===== src/rtl/s38584_bist_pkg.sv =====
// Shared types and constants for the s38584 g31793 cone self-test wrapper.
// Optional build macro used by the top: S38584_BIST_RESP_PIPE_EN.
package s38584_bist_pkg;

  typedef enum logic [2:0] {
    ST_IDLE    = 3'd0,
    ST_LOAD    = 3'd1,
    ST_RUN     = 3'd2,
    ST_COMPARE = 3'd3,
    ST_DONE    = 3'd4
  } state_t;

  // Signature register
  localparam int unsigned SISR_W    = 16;
  localparam logic [15:0] SISR_POLY = 16'h1021;
  localparam logic [15:0] SISR_INIT = 16'hFFFF;

  // Pattern generator: x^11 + x^9 + 1
  localparam int unsigned LFSR_W      = 11;
  localparam int unsigned LFSR_TAP_HI = 10;
  localparam int unsigned LFSR_TAP_LO = 8;

  // Pattern counter, wide enough for the full legal pattern range plus drain
  localparam int unsigned CNT_W = 11;

  // pat_out bit positions for the cone inputs
  localparam int unsigned PAT_G35   = 0;
  localparam int unsigned PAT_G5471 = 1;
  localparam int unsigned PAT_G5817 = 2;
  localparam int unsigned PAT_G5124 = 3;
  localparam int unsigned PAT_G6163 = 4;
  localparam int unsigned PAT_G3817 = 5;
  localparam int unsigned PAT_G3115 = 6;
  localparam int unsigned PAT_G6509 = 7;
  localparam int unsigned PAT_G3466 = 8;
  localparam int unsigned PAT_G4427 = 9;
  localparam int unsigned PAT_G4420 = 10;

  // One Fibonacci LFSR step
  function automatic logic [LFSR_W-1:0] lfsr_next(input logic [LFSR_W-1:0] v);
    return {v[LFSR_W-2:0], v[LFSR_TAP_HI] ^ v[LFSR_TAP_LO]};
  endfunction

  // An all-zero seed would lock the LFSR, so substitute 1
  function automatic logic [LFSR_W-1:0] seed_fix(input logic [LFSR_W-1:0] s);
    return (s == '0) ? LFSR_W'(1) : s;
  endfunction

endpackage


===== src/rtl/bist_sisr16.sv =====
// 16-bit serial-input signature register (CRC-CCITT polynomial).
module bist_sisr16
  import s38584_bist_pkg::*;
(
  input  logic              clk,
  input  logic              rst,
  input  logic              init,
  input  logic              en,
  input  logic              din,
  output logic [SISR_W-1:0] sig
);

  logic fb;

  assign fb = sig[SISR_W-1] ^ din;

  // Reset clears, init seeds, enable absorbs one response bit
  always_ff @(posedge clk) begin
    if (rst) begin
      sig <= '0;
    end else if (init) begin
      sig <= SISR_INIT;
    end else if (en) begin
      sig <= {sig[SISR_W-2:0], 1'b0} ^ (fb ? SISR_POLY : '0);
    end
  end

endmodule


===== src/rtl/s38584_g31793_bist.sv =====
// BIST controller for the s38584 g31793 cone: LFSR pattern source, SISR sink,
// pattern counter and run FSM. Optional macro S38584_BIST_RESP_PIPE_EN
// registers cut_resp once before the SISR and adds one drain cycle to RUN.
module s38584_g31793_bist
  import s38584_bist_pkg::*;
#(
  parameter int unsigned NUM_PATTERNS = 1024,
  parameter logic [10:0] LFSR_SEED    = 11'h001,
  parameter logic [15:0] GOLDEN_SIG   = 16'h0000
) (
  input  logic        CK,
  input  logic        RST,
  input  logic        start,
  input  logic        abort,
  output logic [10:0] pat_out,
  input  logic        cut_resp,
  output logic        busy,
  output logic        done,
  output logic        pass,
  output logic [15:0] signature
);

  // Counter value of the final pattern cycle
  localparam logic [CNT_W-1:0] LAST_PAT = CNT_W'(NUM_PATTERNS - 1);
`ifdef S38584_BIST_RESP_PIPE_EN
  // One extra cycle drains the response register
  localparam logic [CNT_W-1:0] RUN_LAST = CNT_W'(NUM_PATTERNS);
`else
  localparam logic [CNT_W-1:0] RUN_LAST = LAST_PAT;
`endif

  state_t            state;
  state_t            state_nx;
  logic [LFSR_W-1:0] lfsr;
  logic [CNT_W-1:0]  cnt;
  logic              run_last;
  logic              sisr_init;
  logic              sisr_en;
  logic              sisr_din;

`ifdef S38584_BIST_RESP_PIPE_EN
  logic resp_q;

  // Response pipeline stage ahead of the SISR
  always_ff @(posedge CK) begin
    if (RST) resp_q <= 1'b0;
    else     resp_q <= cut_resp;
  end
`endif

  assign run_last = (state == ST_RUN) && (cnt == RUN_LAST);

  // State register
  always_ff @(posedge CK) begin
    if (RST) state <= ST_IDLE;
    else     state <= state_nx;
  end

  // Next-state and SISR control; abort overrides every transition
  always_comb begin
    state_nx  = state;
    sisr_init = 1'b0;
    sisr_en   = 1'b0;
    sisr_din  = 1'b0;
    case (state)
      ST_IDLE:    if (start) state_nx = ST_LOAD;
      ST_LOAD: begin
        state_nx  = ST_RUN;
        sisr_init = 1'b1;
      end
      ST_RUN: begin
        if (run_last) state_nx = ST_COMPARE;
`ifdef S38584_BIST_RESP_PIPE_EN
        sisr_en  = (cnt != '0);
        sisr_din = resp_q;
`else
        sisr_en  = 1'b1;
        sisr_din = cut_resp;
`endif
      end
      ST_COMPARE: state_nx = ST_DONE;
      ST_DONE:    if (start) state_nx = ST_LOAD;
      default:    state_nx = ST_IDLE;
    endcase
    if (abort) begin
      state_nx  = ST_IDLE;
      sisr_init = 1'b0;
      sisr_en   = 1'b0;
    end
  end

  // Pattern generator, counter and registered status outputs
  always_ff @(posedge CK) begin
    if (RST) begin
      lfsr    <= '0;
      cnt     <= '0;
      pat_out <= '0;
      busy    <= 1'b0;
      done    <= 1'b0;
      pass    <= 1'b0;
    end else begin
      busy <= (state_nx == ST_LOAD) || (state_nx == ST_RUN) || (state_nx == ST_COMPARE);
      done <= (state_nx == ST_DONE);
      if (abort) begin
        pat_out <= '0;
        pass    <= 1'b0;
      end else begin
        case (state)
          ST_LOAD: begin
            lfsr    <= seed_fix(LFSR_SEED);
            pat_out <= seed_fix(LFSR_SEED);
            cnt     <= '0;
            pass    <= 1'b0;
          end
          ST_RUN: begin
            lfsr <= lfsr_next(lfsr);
            if (!run_last) cnt <= cnt + CNT_W'(1);
            pat_out <= (cnt >= LAST_PAT) ? '0 : lfsr_next(lfsr);
          end
          ST_COMPARE: begin
            pass    <= (signature == GOLDEN_SIG);
            pat_out <= '0;
          end
          default: pat_out <= '0;
        endcase
      end
    end
  end

  bist_sisr16 u_sisr (
    .clk  (CK),
    .rst  (RST),
    .init (sisr_init),
    .en   (sisr_en),
    .din  (sisr_din),
    .sig  (signature)
  );

endmodule

===== config.mk =====
export PLATFORM = asap7
export DESIGN_NAME = s38584_g31793_bist
export DESIGN_NICKNAME = d
export VERILOG_FILES = /design/src/rtl/s38584_bist_pkg.sv /design/src/rtl/bist_sisr16.sv /design/src/rtl/s38584_g31793_bist.sv
export SDC_FILE = /design/constraint.sdc
export NUM_CORES = 1
export LEC_CHECK = 0
export BUFFER_PORTS_ARGS = -buffer_cell BUFx2_ASAP7_75t_R
export CAP_MARGIN = 20
export CORE_MARGIN = 2
export CORE_UTILIZATION = 45
export CORNER = TC
export DETAILED_ROUTE_END_ITERATION = 12
export GPL_ROUTABILITY_DRIVEN = 0
export PLACE_DENSITY_LB_ADDON = 0.08
export SLEW_MARGIN = 40
export SYNTH_ARGS = -nofsm -noshare
export SYNTH_HDL_FRONTEND = slang
export SYNTH_SLANG_ARGS = --single-unit
export TNS_END_PERCENT = 100

===== constraint.sdc =====
# times in ps, capacitances in fF
create_clock -name CK -period 320 [get_ports CK]
set_clock_uncertainty 10 [all_clocks]
set_input_delay 16 -clock CK [delete_from_list [all_inputs] [get_ports CK]]
set_output_delay 16 -clock CK [all_outputs]
set_load 5 [all_outputs]

==> flow_metrics.py, run 1 <==
metrics = {
    "global_route": {
        "grt_max_degree": 21,
        "grt_pass1_vias": 1919,
        "grt_pass1_wl_um": 897,
        "grt_usage_pct": 4.23,
        "globalRouteOverflowTotal": 0,
    },
    "floorplanning": {
        "row_count": 31,
        "die_h_um": 12.6,
        "die_w_um": 12.6,
        "ios": 35,
        "start_util_pct": 46.6,
        "dieArea_um2": 158,
        "core_um2": 71.0,
    },
    "critical_path": {
        "crit_path_end_kind": "flip-flop",
        "cp.arrival_ps": 334,
        "start_kind": "flip-flop",
        "worstSetupPathType": "flip-flop to flip-flop",
        "required_ps": 352,
        "cp_max_fo": 11,
    },
    "sta": {
        "fin_tns_setup_ps": 0,
        "slew_violations": 0,
        "hold_viol": 0,
        "worstMarginPinSlew_ps": 128,
        "setup_ws_ps": 18.0,
        "period_share_pct": 94.4,
        "slew_headroom_pct": 60.0,
        "max_freq_mhz": 3310,
        "setup-violations-final": 0,
        "rsz0062_at_grt": "false",
        "fin_crit_ps": 302,
    },
    "layout": {
        "n_antenna_cell": 0,
        "synthToLayoutAreaGrowth_pct": 17.7,
        "layout_commonest_cell": "INVx1",
        "nFillCells": 385,
        "drive_gt1_share_pct": 30.2,
        "final-seq-area_um2": 15.7,
        "finish.utilization_pct": 54.8,
        "nets": 299,
        "layout_common_cells": "58 x INVx1, 54 x DFFHQNx1, 47 x BUFx2",
        "multi_input_area_um2": 13.6,
    },
    "placed_design": {
        "portBuffers": 34,
        "place_worst_setup_slack_ps": 27.8,
        "place_hpwl_um": 419,
    },
    "synth": {
        "synth_area_um2": 33.1,
        "syn_area_per_cell_um2": 0.134,
        "synth_cell_type_count": 29,
        "ys_seq_area_share_pct": 47.6,
        "yosys_warnings": 1,
        "synth_cells": 246,
        "ys_ff_latch": 54,
        "synth_fp_nets": 251,
    },
    "cts": {
        "clk_path_buf_depth": 2,
        "clkLatencyLatePin_ps": 59,
        "clkSlewWorstSetupHoldPaths_ps": 46,
        "cts_buffers": 5,
        "post-cts-setup-buffers": 0,
        "htree_levels": 2,
        "clkSinkCount": 54,
        "cts_tree": "built",
        "root_buffer": "BUFx2",
    },
    "pwr": {
        "ir_worst_vdd_v": 0.00350,
        "cellPowerDensity_nw_per_um2": 9380,
        "p_leak_nw": 34.9,
        "power_mw": 0.365,
    },
    "routing": {
        "wl_um": 563,
        "drt_iter0_markers": 54,
        "drc_errors": 0,
        "vias": 2160,
        "drtPass1Iterations": 2,
        "ant_nets": 0,
        "drt-vias-per-instance": 6.05,
        "wl_per_cell_um": 1.58,
    },
    "hold_path": {
        "min_path_type": "input port to flip-flop",
    },
    "outcome": {
        "status": "completed",
    },
    "flow_run": {
        "drv_cap": 0,
    },
}
routing by layer:
layer  share of wire (%)  global-route usage, %  wire, µm
M7                     0                      0         0
M6                     0                      0         0
M5                   2.7                   1.21        15
M4                   6.9                   1.67        39
M3                    44                   7.58       247
M2                    46                   10.2       261
kinds of logic after synthesis:
logic type / Yosys count / synth area share [%]
AO/OA/AOI/OAI: 52 / 20.3
XOR/XNOR: 6 / 2.91
buffers and inverters: 71 / 11.2
flip-flops: 54 / 47.6
AND/OR/NAND/NOR: 63 / 17.9
layout make-up:
class                           count  area share, %
Clock buffer                        8           2.88
Timing Repair Buffer               54           10.6
Multi-Input combinational cell    121           34.9
Inverter                           58           6.52
Sequential cell                    54           40.5
Tap cell                           62           4.65
cell usage after synthesis:
| library cell | number | area share, % |
|---|---|---|
| AND5x1 | 2 | 0.71 |
| AO221x1 | 13 | 5.7 |
| AND2x2 | 5 | 1.3 |
| OAI21x1 | 3 | 1.1 |
| OAI22x1 | 10 | 4.4 |
| AOI21x1 | 7 | 2.5 |
| OR5x1 | 1 | 0.35 |
| AO32x2 | 1 | 0.40 |
| NAND2x1 | 5 | 1.3 |
| AO21x1 | 3 | 0.79 |
| XNOR2x2 | 4 | 1.9 |
| BUFx12f | 1 | 0.79 |
| NAND3x1 | 1 | 0.49 |
| OA21x2 | 9 | 2.8 |
| OA211x2 | 4 | 1.4 |
| BUFx2 | 9 | 2.0 |
| OR4x1 | 5 | 1.5 |
| AND3x2 | 1 | 0.31 |
| OR2x2 | 1 | 0.26 |
| AOI221x1 | 2 | 1.2 |
| XOR2x2 | 2 | 0.97 |
| AND4x1 | 6 | 1.9 |
| DFFHQNx1 | 54 | 48 |
| NOR2x1 | 18 | 4.8 |
| NOR3x1 | 1 | 0.49 |
| INVx1 | 58 | 7.7 |
| AND3x1 | 12 | 3.2 |
| OR3x1 | 5 | 1.3 |
| BUFx3 | 3 | 0.79 |
per-stage QoR:
stage | std cells | hold WS, ps | area [µm²]
floorplan | 246 | 23.2 | 33.1
global route | 357 | 7.81 | 38.9
CTS | 357 | 6.49 | 38.9
detailed placement | 341 | 45.9 | 37.2
global placement | 341 | 46.0 | 37.2
finish | 357 | 7.70 | 38.9
final timing paths:
check / from / endpoint / slack [ps] / cells after the start
max: state[1] / lfsr[8] / 18 / 5
min: RST / u_sisr.sig[12] / 8 / 4
max reg2reg: state[1] / lfsr[8] / 18 / 5
min reg2reg: lfsr[1] / lfsr[2] / 44 / 1
worst max-delay path, stage by stage, from the launching register on:
cell      delay (ps)
DFFHQNx1          84
INVx1             27
AND3x1            36
AND2x2            29
OR3x1             69
OAI22x1           27
sequential cells by signal, indices dropped and copies added (netlist names):
name,cells
state,3
pass,1
pat_out,11
u_sisr.sig,16
cnt,11
busy,1
lfsr,11
power by group:
group	internal, mW	total [mW]	switching (mW)
combinational	0.0125	0.0306	0.0181
clock	0.0656	0.128	0.0622
sequential	0.203	0.207	0.00370
repair_timing:
action                                  in CTS  in global routing
hold buffers                                 8                  0
endpoints found under the hold margin        9                  0
resized for setup                            0                  0
endpoints found under the setup margin       0                  0
(Power assumes the default switching activity.)
==> inputs of run 2 (changes only) <==
--- a/config.mk
+++ b/config.mk
@@ -13,6 +13,7 @@
 export DETAILED_ROUTE_END_ITERATION = 12
 export GPL_ROUTABILITY_DRIVEN = 0
 export PLACE_DENSITY_LB_ADDON = 0.08
+export REMOVE_ABC_BUFFERS = 1
 export SLEW_MARGIN = 40
 export SYNTH_ARGS = -nofsm -noshare
 export SYNTH_HDL_FRONTEND = slang
==> constraint.sdc (replaced) <==
# times in ps, capacitances in fF
create_clock -name CK -period 320 [get_ports CK]
set_clock_uncertainty 10 [all_clocks]
set_input_delay 16 -clock CK [delete_from_list [all_inputs] [get_ports CK]]
set_output_delay 16 -clock CK [all_outputs]
set_load 1 [all_outputs]
==> flow_metrics.py, run 2 (same netlist as run 1, synthesis figures left out) <==
metrics = {
    "outcome": {
        "status": "completed",
    },
    "placed_design": {
        "place_hpwl_um": 418,
        "portBuffers": 34,
        "place_area_um2": 37.1,
        "place_worst_setup_slack_ps": 25.2,
    },
    "routing": {
        "wl_um": 564,
        "ant_nets": 0,
        "wl_per_cell_um": 1.58,
        "drt-vias-per-instance": 5.96,
        "vias": 2121,
        "drtPass1Iterations": 3,
        "drc_errors": 0,
        "drt_iter0_markers": 68,
    },
    "critical_path": {
        "crit_path_end_kind": "flip-flop",
        "cp.arrival_ps": 339,
        "rr_startpoint": "state[1]",
        "worstSetupPathType": "flip-flop to flip-flop",
        "r2r_setup_slack_ps": 15,
        "worstReg2RegEnd": "lfsr[9]",
        "start_kind": "flip-flop",
        "startpoint": "state[1]",
        "cp_max_fo": 11,
        "reg2regPathDepth": 5,
        "required_ps": 354,
        "cp-endpoint": "lfsr[9]",
    },
    "floorplanning": {
        "start_util_pct": 46.6,
        "row_count": 31,
        "ios": 35,
        "die_w_um": 12.6,
        "dieArea_um2": 158,
        "die_h_um": 12.6,
        "core_um2": 71.0,
    },
    "sta": {
        "period_share_pct": 95.4,
        "hold_viol": 0,
        "slew_violations": 0,
        "setup_ws_ps": 14.6,
        "slew_headroom_pct": 59.1,
        "max_freq_mhz": 3270,
        "setup-violations-final": 0,
        "rsz0062_at_grt": "false",
        "worstMarginPinSlew_ps": 131,
        "fin_tns_setup_ps": 0,
        "fin_crit_ps": 305,
    },
    "pwr": {
        "ir_worst_vdd_v": 0.00281,
        "p_leak_nw": 33.9,
        "cellPowerDensity_nw_per_um2": 8460,
    },
    "cts": {
        "cts_tree": "built",
        "clkSlewWorstSetupHoldPaths_ps": 52,
        "clkLatencyLatePin_ps": 61,
        "root_buffer": "BUFx2",
        "clkSinkCount": 54,
        "htree_levels": 2,
        "post-cts-setup-buffers": 0,
        "clk_path_buf_depth": 2,
        "cts_buffers": 5,
    },
    "layout": {
        "nets": 298,
        "n_antenna_cell": 0,
        "layout_commonest_cell": "INVx1",
        "synthToLayoutAreaGrowth_pct": 16.1,
        "layout_common_cells": "58 x INVx1, 54 x DFFHQNx1, 47 x BUFx2",
        "nFillCells": 393,
        "drive_gt1_share_pct": 29.9,
        "largest-register": "u_sisr.sig",
        "largest_reg_flops": 16,
        "final_area_um2": 38.4,
    },
    "flow_run": {
        "drv_cap": 0,
    },
    "global_route": {
        "globalRouteOverflowTotal": 0,
        "grtUsagem4_pct": 1.23,
        "grt_max_degree": 21,
        "m2_usage_pct": 10.6,
        "grt_pass1_vias": 1931,
        "grt_usage_pct": 4.42,
        "grt_pass1_wl_um": 933,
        "busiest_layer": "M2",
        "use_m3_pct": 7.90,
    },
    "hold_path": {
        "min_path_type": "input port to flip-flop",
        "min_path_cells": 4,
    },
}
## run 2: worst min path at each step
stage                         from  slack [ps]             end
after floorplan                RST           4  u_sisr.sig[12]
after global placement    lfsr[10]          46        lfsr[10]
after detailed placement  lfsr[10]          46        lfsr[10]
after CTS                      RST           3   u_sisr.sig[5]
after global routing           RST           3  u_sisr.sig[12]
final                          RST           3  u_sisr.sig[12]
## run 2: repair_timing
action	4_1_cts	5_1_grt
hold buffers	8	0
endpoints found under the hold margin	10	0
gates resized for setup	0	0
## run 2: layout make-up
cell class / count / area [µm²] / share of cell area [%]
Tap cell: 62 / 1.81 / 4.71
Clock inverter: 3 / 0.306 / 0.798
Clock buffer: 5 / 0.365 / 0.950
Multi-Input combinational cell: 121 / 13.6 / 35.4
Inverter: 58 / 2.54 / 6.61
Sequential cell: 54 / 15.7 / 41.0
Timing Repair Buffer: 53 / 4.02 / 10.5
## run 2: metrics by stage
step | total power, mW | util (%) | std cells | hold WS, ps
3_5_place_dp | 0.240 | 52.3 | 340 | 46.2
2_1_floorplan | 0.232 | - | 233 | 4.11
3_3_place_gp | 0.241 | 52.3 | 340 | 46.0
5_1_grt | 0.335 | 54.1 | 356 | 2.60
4_1_cts | 0.327 | 54.1 | 356 | 3.09
6_report | 0.325 | 54.1 | 356 | 3.17
## run 2: power breakdown
| part | switching, mW | internal [mW] |
|---|---|---|
| Clock | 0.0695 | 0.0227 |
| Sequential | 0.00366 | 0.203 |
| Combinational | 0.0133 | 0.0124 |
## run 2: layer usage
metal,part of all wire (%),routed length [µm]
M2,45,254
M3,45,254
M4,5.0,28
M5,4.8,27
M6,0,0
M7,0,0
## run 2: critical path: stages (launching register included)
cell and delay (ps):
DFFHQNx1 85, INVx1 27, AND3x1 38, AND2x2 30, OR3x1 70, OAI22x1 27
==> inputs of run 3 (changes only) <==
--- a/config.mk
+++ b/config.mk
@@ -10,6 +10,8 @@
 export CORE_MARGIN = 2
 export CORE_UTILIZATION = 45
 export CORNER = TC
+export CTS_CLUSTER_DIAMETER = 15
+export CTS_CLUSTER_SIZE = 20
 export DETAILED_ROUTE_END_ITERATION = 12
 export GPL_ROUTABILITY_DRIVEN = 0
 export PLACE_DENSITY_LB_ADDON = 0.08
==> constraint.sdc (replaced) <==
# times in ps, capacitances in fF
create_clock -name CK -period 253 [get_ports CK]
set_clock_uncertainty 10 [all_clocks]
set_input_delay 12.65 -clock CK [delete_from_list [all_inputs] [get_ports CK]]
set_output_delay 12.65 -clock CK [all_outputs]
set_load 1 [all_outputs]
==> flow_metrics.py, run 3 (same netlist as run 1, synthesis figures left out) <==
metrics = {
    "floorplanning": {
        "die_h_um": 12.6,
        "ios": 35,
        "die_w_um": 12.6,
        "row_count": 31,
        "dieArea_um2": 158,
        "start_util_pct": 46.6,
        "core_um2": 71.0,
    },
    "global_route": {
        "grt_usage_pct": 4.75,
        "grt_pass1_vias": 2178,
        "grt_max_degree": 21,
        "grt_pass1_wl_um": 1010,
        "globalRouteOverflowTotal": 0,
    },
    "routing": {
        "drtPass1Iterations": 4,
        "drt_iter0_markers": 60,
        "wl_um": 623,
        "vias": 2336,
        "drt-vias-per-instance": 5.96,
        "wl_per_cell_um": 1.59,
        "drc_errors": 0,
        "ant_nets": 0,
    },
    "layout": {
        "finish.utilization_pct": 60.6,
        "largest_reg_flops": 16,
        "nets": 334,
        "largest-register": "u_sisr.sig",
        "drive_gt1_share_pct": 38.8,
        "synthToLayoutAreaGrowth_pct": 30.2,
        "layout_common_cells": "57 x INVx1, 54 x DFFHQNx1, 46 x BUFx2",
        "final_area_um2": 43.0,
        "n_antenna_cell": 0,
        "nFillCells": 351,
        "layout_commonest_cell": "INVx1",
    },
    "cts": {
        "clk_path_buf_depth": 2,
        "clkSlewWorstSetupHoldPaths_ps": 52,
        "cts_buffers": 5,
        "clkSinkCount": 54,
        "cts_tree": "built",
        "root_buffer": "BUFx2",
        "clkLatencyLatePin_ps": 60,
        "htree_levels": 2,
    },
    "outcome": {
        "violations": "setup timing",
        "status": "finished, violations left",
    },
    "pwr": {
        "ir_worst_vdd_v": 0.00320,
        "clkPwrFrac_pct": 37.9,
        "switchingPower_mw": 0.106,
        "swShare_pct": 22.0,
        "power_mw": 0.484,
        "p_leak_nw": 43.9,
        "power_frac_comb_pct": 8.2,
        "p_int_mw": 0.377,
        "seq_power_share_pct": 53.9,
        "cellPowerDensity_nw_per_um2": 11200,
    },
    "sta": {
        "max_freq_mhz": 3650,
        "fin_crit_ps": 274,
        "hold_ws_ps": 3.80,
        "slew_headroom_pct": 77.4,
        "worstMarginPinSlew_ps": 72.3,
        "hold_viol": 0,
        "rsz0062_at_grt": "true",
        "slew_violations": 0,
        "period_share_pct": 108,
        "setup_ws_ps": -20.7,
        "fin_tns_setup_ps": -250,
        "setup-violations-final": 30,
    },
    "placed_design": {
        "portBuffers": 34,
        "place_area_um2": 39.6,
        "place_hpwl_um": 442,
    },
    "critical_path": {
        "crit_path_end_kind": "flip-flop",
        "worstSetupPathType": "flip-flop to flip-flop",
        "required_ps": 305,
        "cp_max_fo": 5,
        "start_kind": "flip-flop",
        "cp.arrival_ps": 326,
    },
    "hold_path": {
        "min_path_type": "input port to flip-flop",
    },
    "flow_run": {
        "drv_cap": 0,
    },
}
==> run 3: changes by cell type in the layout (fill, tap and decap cells not counted), sizes merged <==
cell / change
BUF: +37
INV: -2
OA21: +1
==> run 3: cell type report <==
class	instances	area (µm²)	share of cell area (%)
clock buffer	7	1.24	2.88
clock inverter	1	0.0729	0.169
inverter	58	2.57	5.96
multi-input combinational	122	14.1	32.8
sequential	54	15.7	36.6
tap	62	1.81	4.20
timing repair buffer	88	7.48	17.4
==> run 3: metal layers <==
metal / share of wire (%) / GRT usage (%) / wire length, µm / up-vias
M6: 0 / 0 / 0 / 0
M2: 43 / 11.0 / 270 / 1223
M4: 6.6 / 1.45 / 41 / 26
M5: 4.3 / 1.73 / 27 / 0
M7: 0 / 0 / 0 / -
M3: 46 / 8.93 / 284 / 105
M1: - / - / - / 982
==> run 3: worst paths after layout <==
check	startpoint	to	slack (ps)	cells past startpoint
setup / recovery	cnt[2]	cnt[7]	-21	6
hold / removal	abort	pass	4	5
setup reg to reg	cnt[2]	cnt[7]	-21	6
hold reg to reg	lfsr[10]	lfsr[10]	45	1
==> run 3: repair_timing <==
item,CTS,global route
resized for setup,8,4
endpoints found under the hold margin,22,0
hold buffers,6,0
setup buffers,5,4
pin swaps,12,8
cloned,3,1
endpoints found under the setup margin,41,42
==> run 3: through the flow <==
step / setup slack [ps] / instances
floorplan: -58.7 / 233
global placement: -21.9 / 365
detailed placement: -25.5 / 365
CTS: -19.9 / 387
global route: -27.0 / 392
finish: -20.7 / 392
==> run 3: critical path, cell delays in order, from the launching register on <==
cell and delay, ps:
DFFHQNx1 62, OR3x1 36, OR5x1 58, BUFx3 29, OA211x2 40, AND3x1 20
OA21x2 23
==> run 3: power groups by stage <==
stage / clock network [mW] / registers [mW] / logic [mW]
2_1_floorplan: 0 / 0.272 / 0.0207
5_1_grt: 0.193 / 0.261 / 0.0422
4_1_cts: 0.186 / 0.261 / 0.0388
3_5_place_dp: 0 / 0.272 / 0.0356
6_report: 0.183 / 0.261 / 0.0398
3_3_place_gp: 0 / 0.272 / 0.0356
